### src/rtl/csel_pkg.sv
// Shared definitions for the pipelined carry-select adder.
// Holds the op encodings and the block-count helper.
package csel_pkg;

    localparam logic [1:0] OP_ADD = 2'b00;
    localparam logic [1:0] OP_SUB = 2'b01;
    localparam logic [1:0] OP_ADC = 2'b10;

    function automatic int calc_nblk(input int width, input int blk);
        return width / blk;
    endfunction

endpackage

### src/rtl/Full_Adder.sv
// One-bit full adder.
// Ports: a, b, cin in; sum, cout out.
module Full_Adder (
    input  logic a,
    input  logic b,
    input  logic cin,
    output logic sum,
    output logic cout
);

    assign sum  = a ^ b ^ cin;
    assign cout = (a & b) | (cin & (a ^ b));

endmodule

### src/rtl/csel_block.sv
// One carry-select block: two BLK-bit ripples, carry-in 0 and 1.
// Ports: a_blk, b_blk in; s0/s1 sums, c0/c1 carries, t0/t1 top-bit carry-ins out.
module csel_block #(
    parameter int BLK = 2
) (
    input  logic [BLK-1:0] a_blk,
    input  logic [BLK-1:0] b_blk,
    output logic [BLK-1:0] s0,
    output logic [BLK-1:0] s1,
    output logic           c0,
    output logic           c1,
    output logic           t0,
    output logic           t1
);

    logic [BLK:0] w_k0;
    logic [BLK:0] w_k1;

    assign w_k0[0] = 1'b0;
    assign w_k1[0] = 1'b1;

    for (genvar i = 0; i < BLK; i++) begin : g_bit
        Full_Adder u_fa0 (
            .a    (a_blk[i]),
            .b    (b_blk[i]),
            .cin  (w_k0[i]),
            .sum  (s0[i]),
            .cout (w_k0[i+1])
        );
        Full_Adder u_fa1 (
            .a    (a_blk[i]),
            .b    (b_blk[i]),
            .cin  (w_k1[i]),
            .sum  (s1[i]),
            .cout (w_k1[i+1])
        );
    end

    assign c0 = w_k0[BLK];
    assign c1 = w_k1[BLK];
    assign t0 = w_k0[BLK-1];
    assign t1 = w_k1[BLK-1];

endmodule

### src/rtl/csel_adder_pipe.sv
// Two-stage carry-select add/sub/adc with valid/ready on both sides.
// Ports: in_valid/in_ready, op, cin, a, b in; out_valid/out_ready, sum, cout, ovf out.
module csel_adder_pipe
    import csel_pkg::*;
#(
    parameter int WIDTH = 16,
    parameter int BLK   = 2
) (
    input  logic             clk,
    input  logic             rst_n,
    input  logic             in_valid,
    output logic             in_ready,
    input  logic [1:0]       op,
    input  logic             cin,
    input  logic [WIDTH-1:0] a,
    input  logic [WIDTH-1:0] b,
    output logic             out_valid,
    input  logic             out_ready,
    output logic [WIDTH-1:0] sum,
    output logic             cout,
    output logic             ovf
);

    localparam int NBLK = calc_nblk(WIDTH, BLK);

    if (WIDTH % BLK != 0) begin : g_bad_width
        $error("csel_adder_pipe: WIDTH must be a multiple of BLK");
    end

    // operand conditioning
    logic [WIDTH-1:0] w_bc;
    logic             w_c0;

    always_comb begin
        w_bc = b;
        w_c0 = 1'b0;
        unique case (op)
            OP_SUB: begin
                w_bc = ~b;
                w_c0 = 1'b1;
            end
            OP_ADC:  w_c0 = cin;
            default: ;
        endcase
    end

    // block candidates
    logic [NBLK-1:0][BLK-1:0] w_s0;
    logic [NBLK-1:0][BLK-1:0] w_s1;
    logic [NBLK-1:0]          w_k0;
    logic [NBLK-1:0]          w_k1;
    logic [NBLK-1:0]          w_t0;
    logic [NBLK-1:0]          w_t1;

    for (genvar k = 0; k < NBLK; k++) begin : g_blk
        csel_block #(.BLK(BLK)) u_blk (
            .a_blk (a[k*BLK +: BLK]),
            .b_blk (w_bc[k*BLK +: BLK]),
            .s0    (w_s0[k]),
            .s1    (w_s1[k]),
            .c0    (w_k0[k]),
            .c1    (w_k1[k]),
            .t0    (w_t0[k]),
            .t1    (w_t1[k])
        );
    end

    // handshake
    logic r_s1_valid;
    logic r_s2_valid;
    logic w_s2_free;
    logic w_s1_move;
    logic w_accept;

    assign w_s2_free = !r_s2_valid || out_ready;
    assign w_s1_move = r_s1_valid && w_s2_free;
    assign in_ready  = !r_s1_valid || w_s1_move;
    assign w_accept  = in_valid && in_ready;

    // S1 registers
    logic [NBLK-1:0][BLK-1:0] r_s1_sum0;
    logic [NBLK-1:0][BLK-1:0] r_s1_sum1;
    logic [NBLK-1:0]          r_s1_c0;
    logic [NBLK-1:0]          r_s1_c1;
    logic [NBLK-1:0]          r_s1_t0;
    logic [NBLK-1:0]          r_s1_t1;
    logic                     r_s1_cin;

    always_ff @(posedge clk or negedge rst_n) begin
        if (!rst_n) begin
            r_s1_valid <= 1'b0;
            r_s1_sum0  <= '0;
            r_s1_sum1  <= '0;
            r_s1_c0    <= '0;
            r_s1_c1    <= '0;
            r_s1_t0    <= '0;
            r_s1_t1    <= '0;
            r_s1_cin   <= 1'b0;
        end else begin
            if (w_accept) begin
                r_s1_valid <= 1'b1;
            end else if (w_s1_move) begin
                r_s1_valid <= 1'b0;
            end
            if (w_accept) begin
                r_s1_sum0 <= w_s0;
                r_s1_sum1 <= w_s1;
                r_s1_c0   <= w_k0;
                r_s1_c1   <= w_k1;
                r_s1_t0   <= w_t0;
                r_s1_t1   <= w_t1;
                r_s1_cin  <= w_c0;
            end
        end
    end

    // select chain; w_ctop[k] is the chosen carry into block k's top bit,
    // only the last one matters (it feeds ovf)
    logic [NBLK:0]      w_csel;
    logic [NBLK-1:0]    w_ctop;
    logic [WIDTH-1:0]   w_sum;

    always_comb begin
        w_csel    = '0;
        w_ctop    = '0;
        w_sum     = '0;
        w_csel[0] = r_s1_cin;
        for (int k = 0; k < NBLK; k++) begin
            w_sum[k*BLK +: BLK] = w_csel[k] ? r_s1_sum1[k] : r_s1_sum0[k];
            w_ctop[k]           = w_csel[k] ? r_s1_t1[k] : r_s1_t0[k];
            w_csel[k+1]         = w_csel[k] ? r_s1_c1[k] : r_s1_c0[k];
        end
    end

    logic w_unused_ctop;
    assign w_unused_ctop = ^w_ctop;

    // S2 registers
    logic [WIDTH-1:0] r_sum;
    logic             r_cout;
    logic             r_ovf;

    always_ff @(posedge clk or negedge rst_n) begin
        if (!rst_n) begin
            r_s2_valid <= 1'b0;
            r_sum      <= '0;
            r_cout     <= 1'b0;
            r_ovf      <= 1'b0;
        end else begin
            if (w_s1_move) begin
                r_s2_valid <= 1'b1;
            end else if (out_ready) begin
                r_s2_valid <= 1'b0;
            end
            if (w_s1_move) begin
                r_sum  <= w_sum;
                r_cout <= w_csel[NBLK];
                r_ovf  <= w_ctop[NBLK-1] ^ w_csel[NBLK];
            end
        end
    end

    assign out_valid = r_s2_valid;
    assign sum       = r_sum;
    assign cout      = r_cout;
    assign ovf       = r_ovf;

endmodule

### config.mk
export PLATFORM = ihp-sg13g2
export DESIGN_NAME = csel_adder_pipe
export DESIGN_NICKNAME = d
export VERILOG_FILES = /design/src/rtl/csel_pkg.sv /design/src/rtl/Full_Adder.sv /design/src/rtl/csel_block.sv /design/src/rtl/csel_adder_pipe.sv
export SDC_FILE = /design/constraint.sdc
export NUM_CORES = 1
export LEC_CHECK = 0
export BUFFER_PORTS_ARGS = -buffer_cell sg13g2_buf_2
export CAP_MARGIN = 25
export CORE_ASPECT_RATIO = 1.2
export CORE_MARGIN = 35
export CORE_UTILIZATION = 53
export CTS_CLUSTER_SIZE = 6
export DETAILED_ROUTE_END_ITERATION = 10
export PLACE_DENSITY = 0.88
export SETUP_SLACK_MARGIN = 0.4
export SLEW_MARGIN = 20
export SYNTH_ARGS = -nofsm -noshare
export SYNTH_HDL_FRONTEND = slang
export SYNTH_SLANG_ARGS = --single-unit
### constraint.sdc
create_clock -name clk -period 1.5 [get_ports clk]
set_input_delay 0.15 -clock clk [delete_from_list [all_inputs] [get_ports clk]]
set_output_delay 0.15 -clock clk [all_outputs]
set_load 0.03 [all_outputs]
==> results of run 1 <==
==> worst min-delay path, delay by kind of cell <==
kind          cells  cell delay [ns]
simple gates      2             0.14
buf+inv           1             0.06
==> per-layer routing <==
layer	vias to the layer above	part of all wire [%]	GRT usage (%)	wire length (um)
Metal3	127	41	8.081	5971
Metal1	1772	-	-	-
Metal4	0	4.8	0.08730	705
Metal2	1528	54	14.24	7927
Metal5	-	0	0	0
==> final cells by class <==
cell class / count / area, um2
fill: 636 / 4781
multi-input combinational: 327 / 3569
sequential: 71 / 3482
timing repair buffer: 114 / 1063
clock buffer: 17 / 391.9
inverter: 14 / 76.20
clock inverter: 9 / 48.99
==> through the flow <==
step	hold slack (ns)	total power, W	instance area [um2]	utilization [%]	worst slack [ns]
detailed placement	0.2761	0.004776	7998	59.63	0.01033
finish	0.04532	0.006154	8631	64.35	-0.05694
global route	0.02237	0.006419	8631	64.35	-0.07537
floorplan	0.2468	0.004304	7419	-	0.01081
global placement	0.2706	0.004704	7998	59.63	0.08572
CTS	0.01883	0.006136	8519	63.51	0.01813
==> how the worst min path moves through the flow <==
| stage | from | end | slack [ns] | depth (start not counted) |
|---|---|---|---|---|
| 6_report | out_ready | out_valid$_DFFE_PN0P_ | 0.05 | 3 |
| 2_1_floorplan | rst_n | cout$_DFFE_PN0P_ | 0.25 | 0 |
| 3_5_place_dp | r_s1_sum0[11]$_DFFE_PN0P_ | r_s1_sum0[11]$_DFFE_PN0P_ | 0.28 | 2 |
| 5_1_grt | out_ready | out_valid$_DFFE_PN0P_ | 0.02 | 3 |
| 4_1_cts | rst_n | sum[11]$_DFFE_PN0P_ | 0.02 | 1 |
| 3_3_place_gp | r_s1_sum0[1]$_DFFE_PN0P_ | r_s1_sum0[1]$_DFFE_PN0P_ | 0.27 | 2 |
==> what timing repair did <==
| action | in CTS | in global routing |
|---|---|---|
| endpoints found under the setup margin | 37 | 48 |
| gates resized for setup | 6 | 13 |
| pin swaps | 7 | 5 |
| hold buffers | 1 | 1 |
| gates cloned | 0 | 0 |
| setup buffers | 5 | 5 |
| hold endpoints to repair | 1 | 1 |
==> flip-flops by register name, indices dropped and copies added, names as in the netlist, 8 cells and up <==
signal	count
r_s1_sum0	16
r_s1_c1	8
sum	16
r_s1_sum1	16
r_s1_c0	8
==> cell families (layout without fill, tap and decap cells) <==
logic type      count (synthesis)  after routing  synth area share (%)
compound gates                113            113                 14.61
mux                            38             38                 9.578
simple gates                  127            127                 14.29
flops                          71             71                 47.08
buf+inv                        48            154                 4.813
xor+xnor                       49             49                 9.627
==> power groups by stage <==
stage / Combinational (W) / Clock [W] / Sequential [W]
6_report: 0.00149 / 0.00132 / 0.00335
5_1_grt: 0.00161 / 0.00141 / 0.00339
4_1_cts: 0.00145 / 0.00133 / 0.00335
3_5_place_dp: 0.00141 / 0 / 0.00337
3_3_place_gp: 0.00135 / 0 / 0.00335
2_1_floorplan: 0.000794 / 0 / 0.00351
==> synthesized netlist by cell type (2+ instances only) <==
| master | instances |
|---|---|
| a22oi_1 | 5 |
| a221oi_1 | 3 |
| inv_1 | 14 |
| nand2_1 | 65 |
| nor2_1 | 22 |
| xor2_1 | 14 |
| a21oi_1 | 30 |
| nor3_1 | 2 |
| xnor2_1 | 35 |
| mux2_2 | 10 |
| nor4_1 | 2 |
| o21ai_1 | 67 |
| dfrbpq_1 | 71 |
| or2_1 | 6 |
| buf_1 | 32 |
| buf_8 | 2 |
| nand2b_1 | 10 |
| and4_2 | 4 |
| mux2_1 | 28 |
| nand3b_1 | 2 |
| a21o_1 | 8 |
| nor2b_1 | 9 |
==> layout by cell type, fill, tap and decap left out <==
| cell | n |
|---|---|
| a21o_1 | 8 |
| a21oi_1 | 30 |
| a221oi_1 | 3 |
| a22oi_1 | 5 |
| and4_2 | 4 |
| buf_1 | 35 |
| buf_2 | 71 |
| buf_4 | 2 |
| buf_8 | 21 |
| dfrbpq_1 | 69 |
| dfrbpq_2 | 2 |
| dlygate4sd3_1 | 2 |
| inv_1 | 23 |
| mux2_1 | 28 |
| mux2_2 | 10 |
| nand2_1 | 64 |
| nand2_2 | 2 |
| nand2b_1 | 10 |
| nand3_1 | 1 |
| nand3b_1 | 2 |
| nor2_1 | 21 |
| nor2_2 | 2 |
| nor2b_1 | 9 |
| nor3_1 | 1 |
| nor3_2 | 1 |
| nor4_1 | 2 |
| nor4_2 | 1 |
| o21ai_1 | 67 |
| or2_1 | 6 |
| or4_1 | 1 |
| xnor2_1 | 35 |
| xor2_1 | 14 |
==> impl_metrics.env, run 1 <==
export IMPL_p_clk_share_pct=21.4
export IMPL_r2r_end="cout$_DFFE_PN0P_"
export IMPL_status="complete, but fails checks"
export IMPL_std_cell_rows=33
export IMPL_crit_end="cout$_DFFE_PN0P_"
export IMPL_post_route_period_util_pct=103.8
export IMPL_fp_dieH_um=199.3
export IMPL_rr_worst_depth=7
export IMPL_end_kind="flip-flop"
export IMPL_grt_max_degree=17
export IMPL_ys_seq_area_share_pct=47.08
export IMPL_hold_viol=0
export IMPL_cts_sinks=71
export IMPL_r2r_start="r_s1_cin$_DFFE_PN0P_"
export IMPL_sw_frac_of_total_pct=23.83
export IMPL_synth_nets=485
export IMPL_first_pass_iters=4
export IMPL_overflow=0
export IMPL_crit_path_cell_trace="mux2_2, mux2_2, mux2_2, a221oi_1, nor2_2, mux2_1, mux2_1"
export IMPL_ff2ff_setup_slack_ns=-0.06
export IMPL_ios=59
export IMPL_yosys_warnings=1
export IMPL_taps=0
export IMPL_cts_root_buf="buf_4"
export IMPL_synth_cell_types=27
export IMPL_stdcell_count=552
export IMPL_fin_ws_ns=-0.05694
export IMPL_critical_path_required_ns=1.71
export IMPL_synth_seq_cells=71
export IMPL_antenna_cells=0
export IMPL_grt_setup_unrepaired="true"
export IMPL_hp_class="in -> reg"
export IMPL_critPathSlowestCell="a221oi_1"
export IMPL_cp_top_family="multiplexers"
export IMPL_via_per_inst=6.208
export IMPL_core_area_mm2=0.01341
export IMPL_vias=3427
export IMPL_fin_crit_ns=1.557
export IMPL_crit_type="reg -> reg"
export IMPL_start_kind="flip-flop"
export IMPL_drv_fanout=1
export IMPL_antenna_found_initial=0
export IMPL_clk_latency_ns=0.33
export IMPL_synth_area_leaders="dfrbpq_1 (47%), o21ai_1 (8.2%), xnor2_1 (6.9%), mux2_1 (6.9%), nand2_1 (6.4%)"
export IMPL_yosysTopAreaCell="dfrbpq_1"
export IMPL_drv_slew=0
export IMPL_cp_slowest_stage_delay_ns=0.24
export IMPL_p_leak_nw=364.6
export IMPL_p_int_w=0.004687
export IMPL_gp_congestion=0.5220
export IMPL_wirelength_um=14600
export IMPL_ys_flop_type="dfrbpq_1"
export IMPL_grt_pass1_vias=3335
export IMPL_syn2layout_area_growth_pct=16.82
export IMPL_max_slew_margin_rel_pct=87.66
export IMPL_track_usage_pct=5.438
export IMPL_critPathMaxFanout=6
export IMPL_cp_depth=7
export IMPL_antenna_left=0
export IMPL_drc=0
export IMPL_final_layout_size_suffix_gt1_share_pct=21.01
export IMPL_nets=584
export IMPL_wl_per_cell_um=26.46
export IMPL_violations="fanout limit, setup timing"
export IMPL_drt_iter0_drc=278
export IMPL_clk_pin_slew_worst_paths_ns=0.03
export IMPL_avgSynthCellArea_um2=16.57
export IMPL_die_x_um=177.8
export IMPL_cap_violations=0
export IMPL_max_clock_path_buffers=2
export IMPL_dieArea_mm2=0.03544
export IMPL_dp_cells=514
export IMPL_power_switching_w=0.001467
export IMPL_cp_startpoint="r_s1_cin$_DFFE_PN0P_"
export IMPL_synth_top_area_share_pct=47.08
export IMPL_peakVddDrop_mv=10.61
export IMPL_place_detailed_hpwl_um=11180
export IMPL_power_density_mw_per_mm2=713.0
export IMPL_start_util_pct=55.09
export IMPL_fin_worst_skew_ns=0.003983
export IMPL_fmax_ghz=0.6423
export IMPL_cpMostUsedCell="mux2_2"
export IMPL_setup_tns_ns=-0.1817
export IMPL_p_seq_share_pct=54.4
export IMPL_grt_first_pass_wirelength_um=21780
export IMPL_worst_pin_slew_ns=0.3093
export IMPL_cp_arrival_ns=1.77
export IMPL_setup_violations_final=4
export IMPL_synthCells=446
export IMPL_port_buffer_count=58
export IMPL_syn_area_mm2=0.007388
export IMPL_p_comb_share_pct=24.1
export IMPL_cts_made_buffers=17
export IMPL_cts_max_level=4
export IMPL_tritoncts="done"
export IMPL_path_buf_inv=0
Power figures use the tool's default switching activity.
==> run 2, diff against run 1 <==
--- a/config.mk
+++ b/config.mk
@@ -12,6 +12,7 @@
 export CORE_UTILIZATION = 53
 export CTS_CLUSTER_SIZE = 6
 export DETAILED_ROUTE_END_ITERATION = 10
+export HOLD_SLACK_MARGIN = 0.08
 export PLACE_DENSITY = 0.88
 export SETUP_SLACK_MARGIN = 0.4
 export SLEW_MARGIN = 20
==> impl_metrics.env, run 2 (same netlist as run 1, synthesis figures left out) <==
export IMPL_wl_metal2_um=8124
export IMPL_fmax_ghz=0.6154
export IMPL_die_x_um=177.8
export IMPL_status="complete, but fails checks"
export IMPL_taps=0
export IMPL_setup_tns_ns=-0.5374
export IMPL_antenna_found_initial=0
export IMPL_fin_worst_skew_ns=0.006083
export IMPL_violations="fanout limit, setup timing"
export IMPL_final_layout_size_suffix_gt1_share_pct=20.65
export IMPL_overflow=0
export IMPL_fin_util_pct=64.66
export IMPL_final_area_mm2=0.008673
export IMPL_layout_common_cells="buf_2 (72), dfrbpq_1 (69), o21ai_1 (67)"
export IMPL_cts_root_buf="buf_4"
export IMPL_critical_path_required_ns=1.71
export IMPL_drv_fanout=1
export IMPL_gp_congestion=0.5220
export IMPL_clk_pin_slew_worst_paths_ns=0.03
export IMPL_via_per_inst=6.106
export IMPL_drt_iter0_drc=283
export IMPL_grt_first_pass_wirelength_um=21910
export IMPL_cts_made_buffers=17
export IMPL_track_usage_pct=5.463
export IMPL_drc=0
export IMPL_vias=3401
export IMPL_cts_sinks=71
export IMPL_power_density_mw_per_mm2=711.3
export IMPL_critPathSlowestCell="mux2_2"
export IMPL_num_fill_cells=634
export IMPL_drv_slew=0
export IMPL_setup_violations_final=8
export IMPL_antenna_left=0
export IMPL_port_buffer_count=58
export IMPL_start_util_pct=55.09
export IMPL_place_detailed_hpwl_um=11180
export IMPL_clk_latency_ns=0.33
export IMPL_grt_setup_unrepaired="true"
export IMPL_post_route_period_util_pct=108.3
export IMPL_nets=589
export IMPL_std_cell_rows=33
export IMPL_cap_violations=0
export IMPL_p_leak_nw=362.1
export IMPL_cts_max_level=4
export IMPL_crit_path_cell_trace="mux2_2, buf_2, and4_2, nor3_2, buf_1, a22oi_1, nor2_2, mux2_1, mux2_1"
export IMPL_path_buf_inv=2
export IMPL_start_kind="flip-flop"
export IMPL_max_slew_margin_rel_pct=87.85
export IMPL_dieArea_mm2=0.03544
export IMPL_critPathMaxFanout=6
export IMPL_crit_type="reg -> reg"
export IMPL_metal4_length_um=824
export IMPL_grt_pass1_vias=3366
export IMPL_first_pass_iters=4
export IMPL_ios=59
export IMPL_peakVddDrop_mv=13.54
export IMPL_syn2layout_area_growth_pct=17.39
export IMPL_fin_crit_ns=1.625
export IMPL_hp_class="in -> reg"
export IMPL_fp_dieH_um=199.3
export IMPL_tritoncts="done"
export IMPL_metal3_length_um=5902
export IMPL_fin_ws_ns=-0.1250
export IMPL_cpMostUsedCell="mux2_1"
export IMPL_worst_pin_slew_ns=0.3046
export IMPL_place_area_mm2=0.007998
export IMPL_hold_viol=0
export IMPL_max_clock_path_buffers=2
export IMPL_power_w=0.006169
export IMPL_cp_arrival_ns=1.84
export IMPL_end_kind="flip-flop"
export IMPL_antenna_cells=0
export IMPL_cp_top_family="multiplexers"
export IMPL_final_common_cell="buf_2"
export IMPL_wirelength_um=14850
export IMPL_wl_per_cell_um=26.66
export IMPL_cp_slowest_stage_delay_ns=0.22
export IMPL_timing_hold_ws_ns=0.08874
export IMPL_core_area_mm2=0.01341
export IMPL_grt_max_degree=17
==> run 2: metal layers <==
layer | global-route usage [%] | share of wire (%) | vias to the layer above
Metal2 | 14.32 | 55 | 1519
Metal3 | 8.111 | 40 | 105
Metal4 | 0.08730 | 5.5 | 0
Metal5 | 0 | 0 | -
Metal1 | - | - | 1777
==> run 2: final timing paths <==
| kind | from | endpoint | slack [ns] | cells after the start |
|---|---|---|---|---|
| min in group asynchronous | rst_n | sum[11]$_DFFE_PN0P_ | 0.40 | 2 |
| hold reg to reg | r_s1_sum1[13]$_DFFE_PN0P_ | r_s1_sum1[13]$_DFFE_PN0P_ | 0.28 | 2 |
| setup / recovery | r_s1_cin$_DFFE_PN0P_ | sum[12]$_DFFE_PN0P_ | -0.12 | 9 |
| max in group asynchronous | rst_n | r_s1_sum1[5]$_DFFE_PN0P_ | 0.51 | 4 |
| hold / removal | a[1] | r_s1_c0[0]$_DFFE_PN0P_ | 0.09 | 3 |
| setup reg to reg | r_s1_cin$_DFFE_PN0P_ | sum[12]$_DFFE_PN0P_ | -0.12 | 9 |
==> run 2: power breakdown <==
group	internal, W	switching [W]	total [W]
Combinational	0.000712	0.000785	0.00150
Clock	0.000821	0.000499	0.00132
Sequential	0.00316	0.000195	0.00335
==> run 2: worst reg2reg max path, stage delays in order, from the launching register on <==
cell,delay [ns]
dfrbpq_2,0.19
mux2_2,0.22
buf_2,0.13
and4_2,0.12
nor3_2,0.17
buf_1,0.13
a22oi_1,0.10
nor2_2,0.11
mux2_1,0.20
mux2_1,0.13
==> run 2: final cells by class <==
class	count	area, um2	share of cell area [%]
Timing Repair Buffer	119	1105	12.74
Clock inverter	9	48.99	0.5649
Clock buffer	17	391.9	4.519
Multi-Input combinational cell	327	3569	41.15
Sequential cell	71	3482	40.15
Inverter	14	76.20	0.8787
==> run 2: timing repair <==
item,4_1_cts,5_1_grt
endpoints found under the hold margin,6,0
hold buffers,6,0
gates resized for setup,6,9
setup buffers,5,6
pin swaps,7,5
endpoints found under the setup margin,37,51
==> run 2: stage by stage <==
step                worst slack [ns]  std cells
finish                       -0.1250        557
global route                 -0.1677        557
CTS                          0.01813        551
detailed placement           0.01033        514
global placement             0.08572        514
floorplan                    0.01081        446
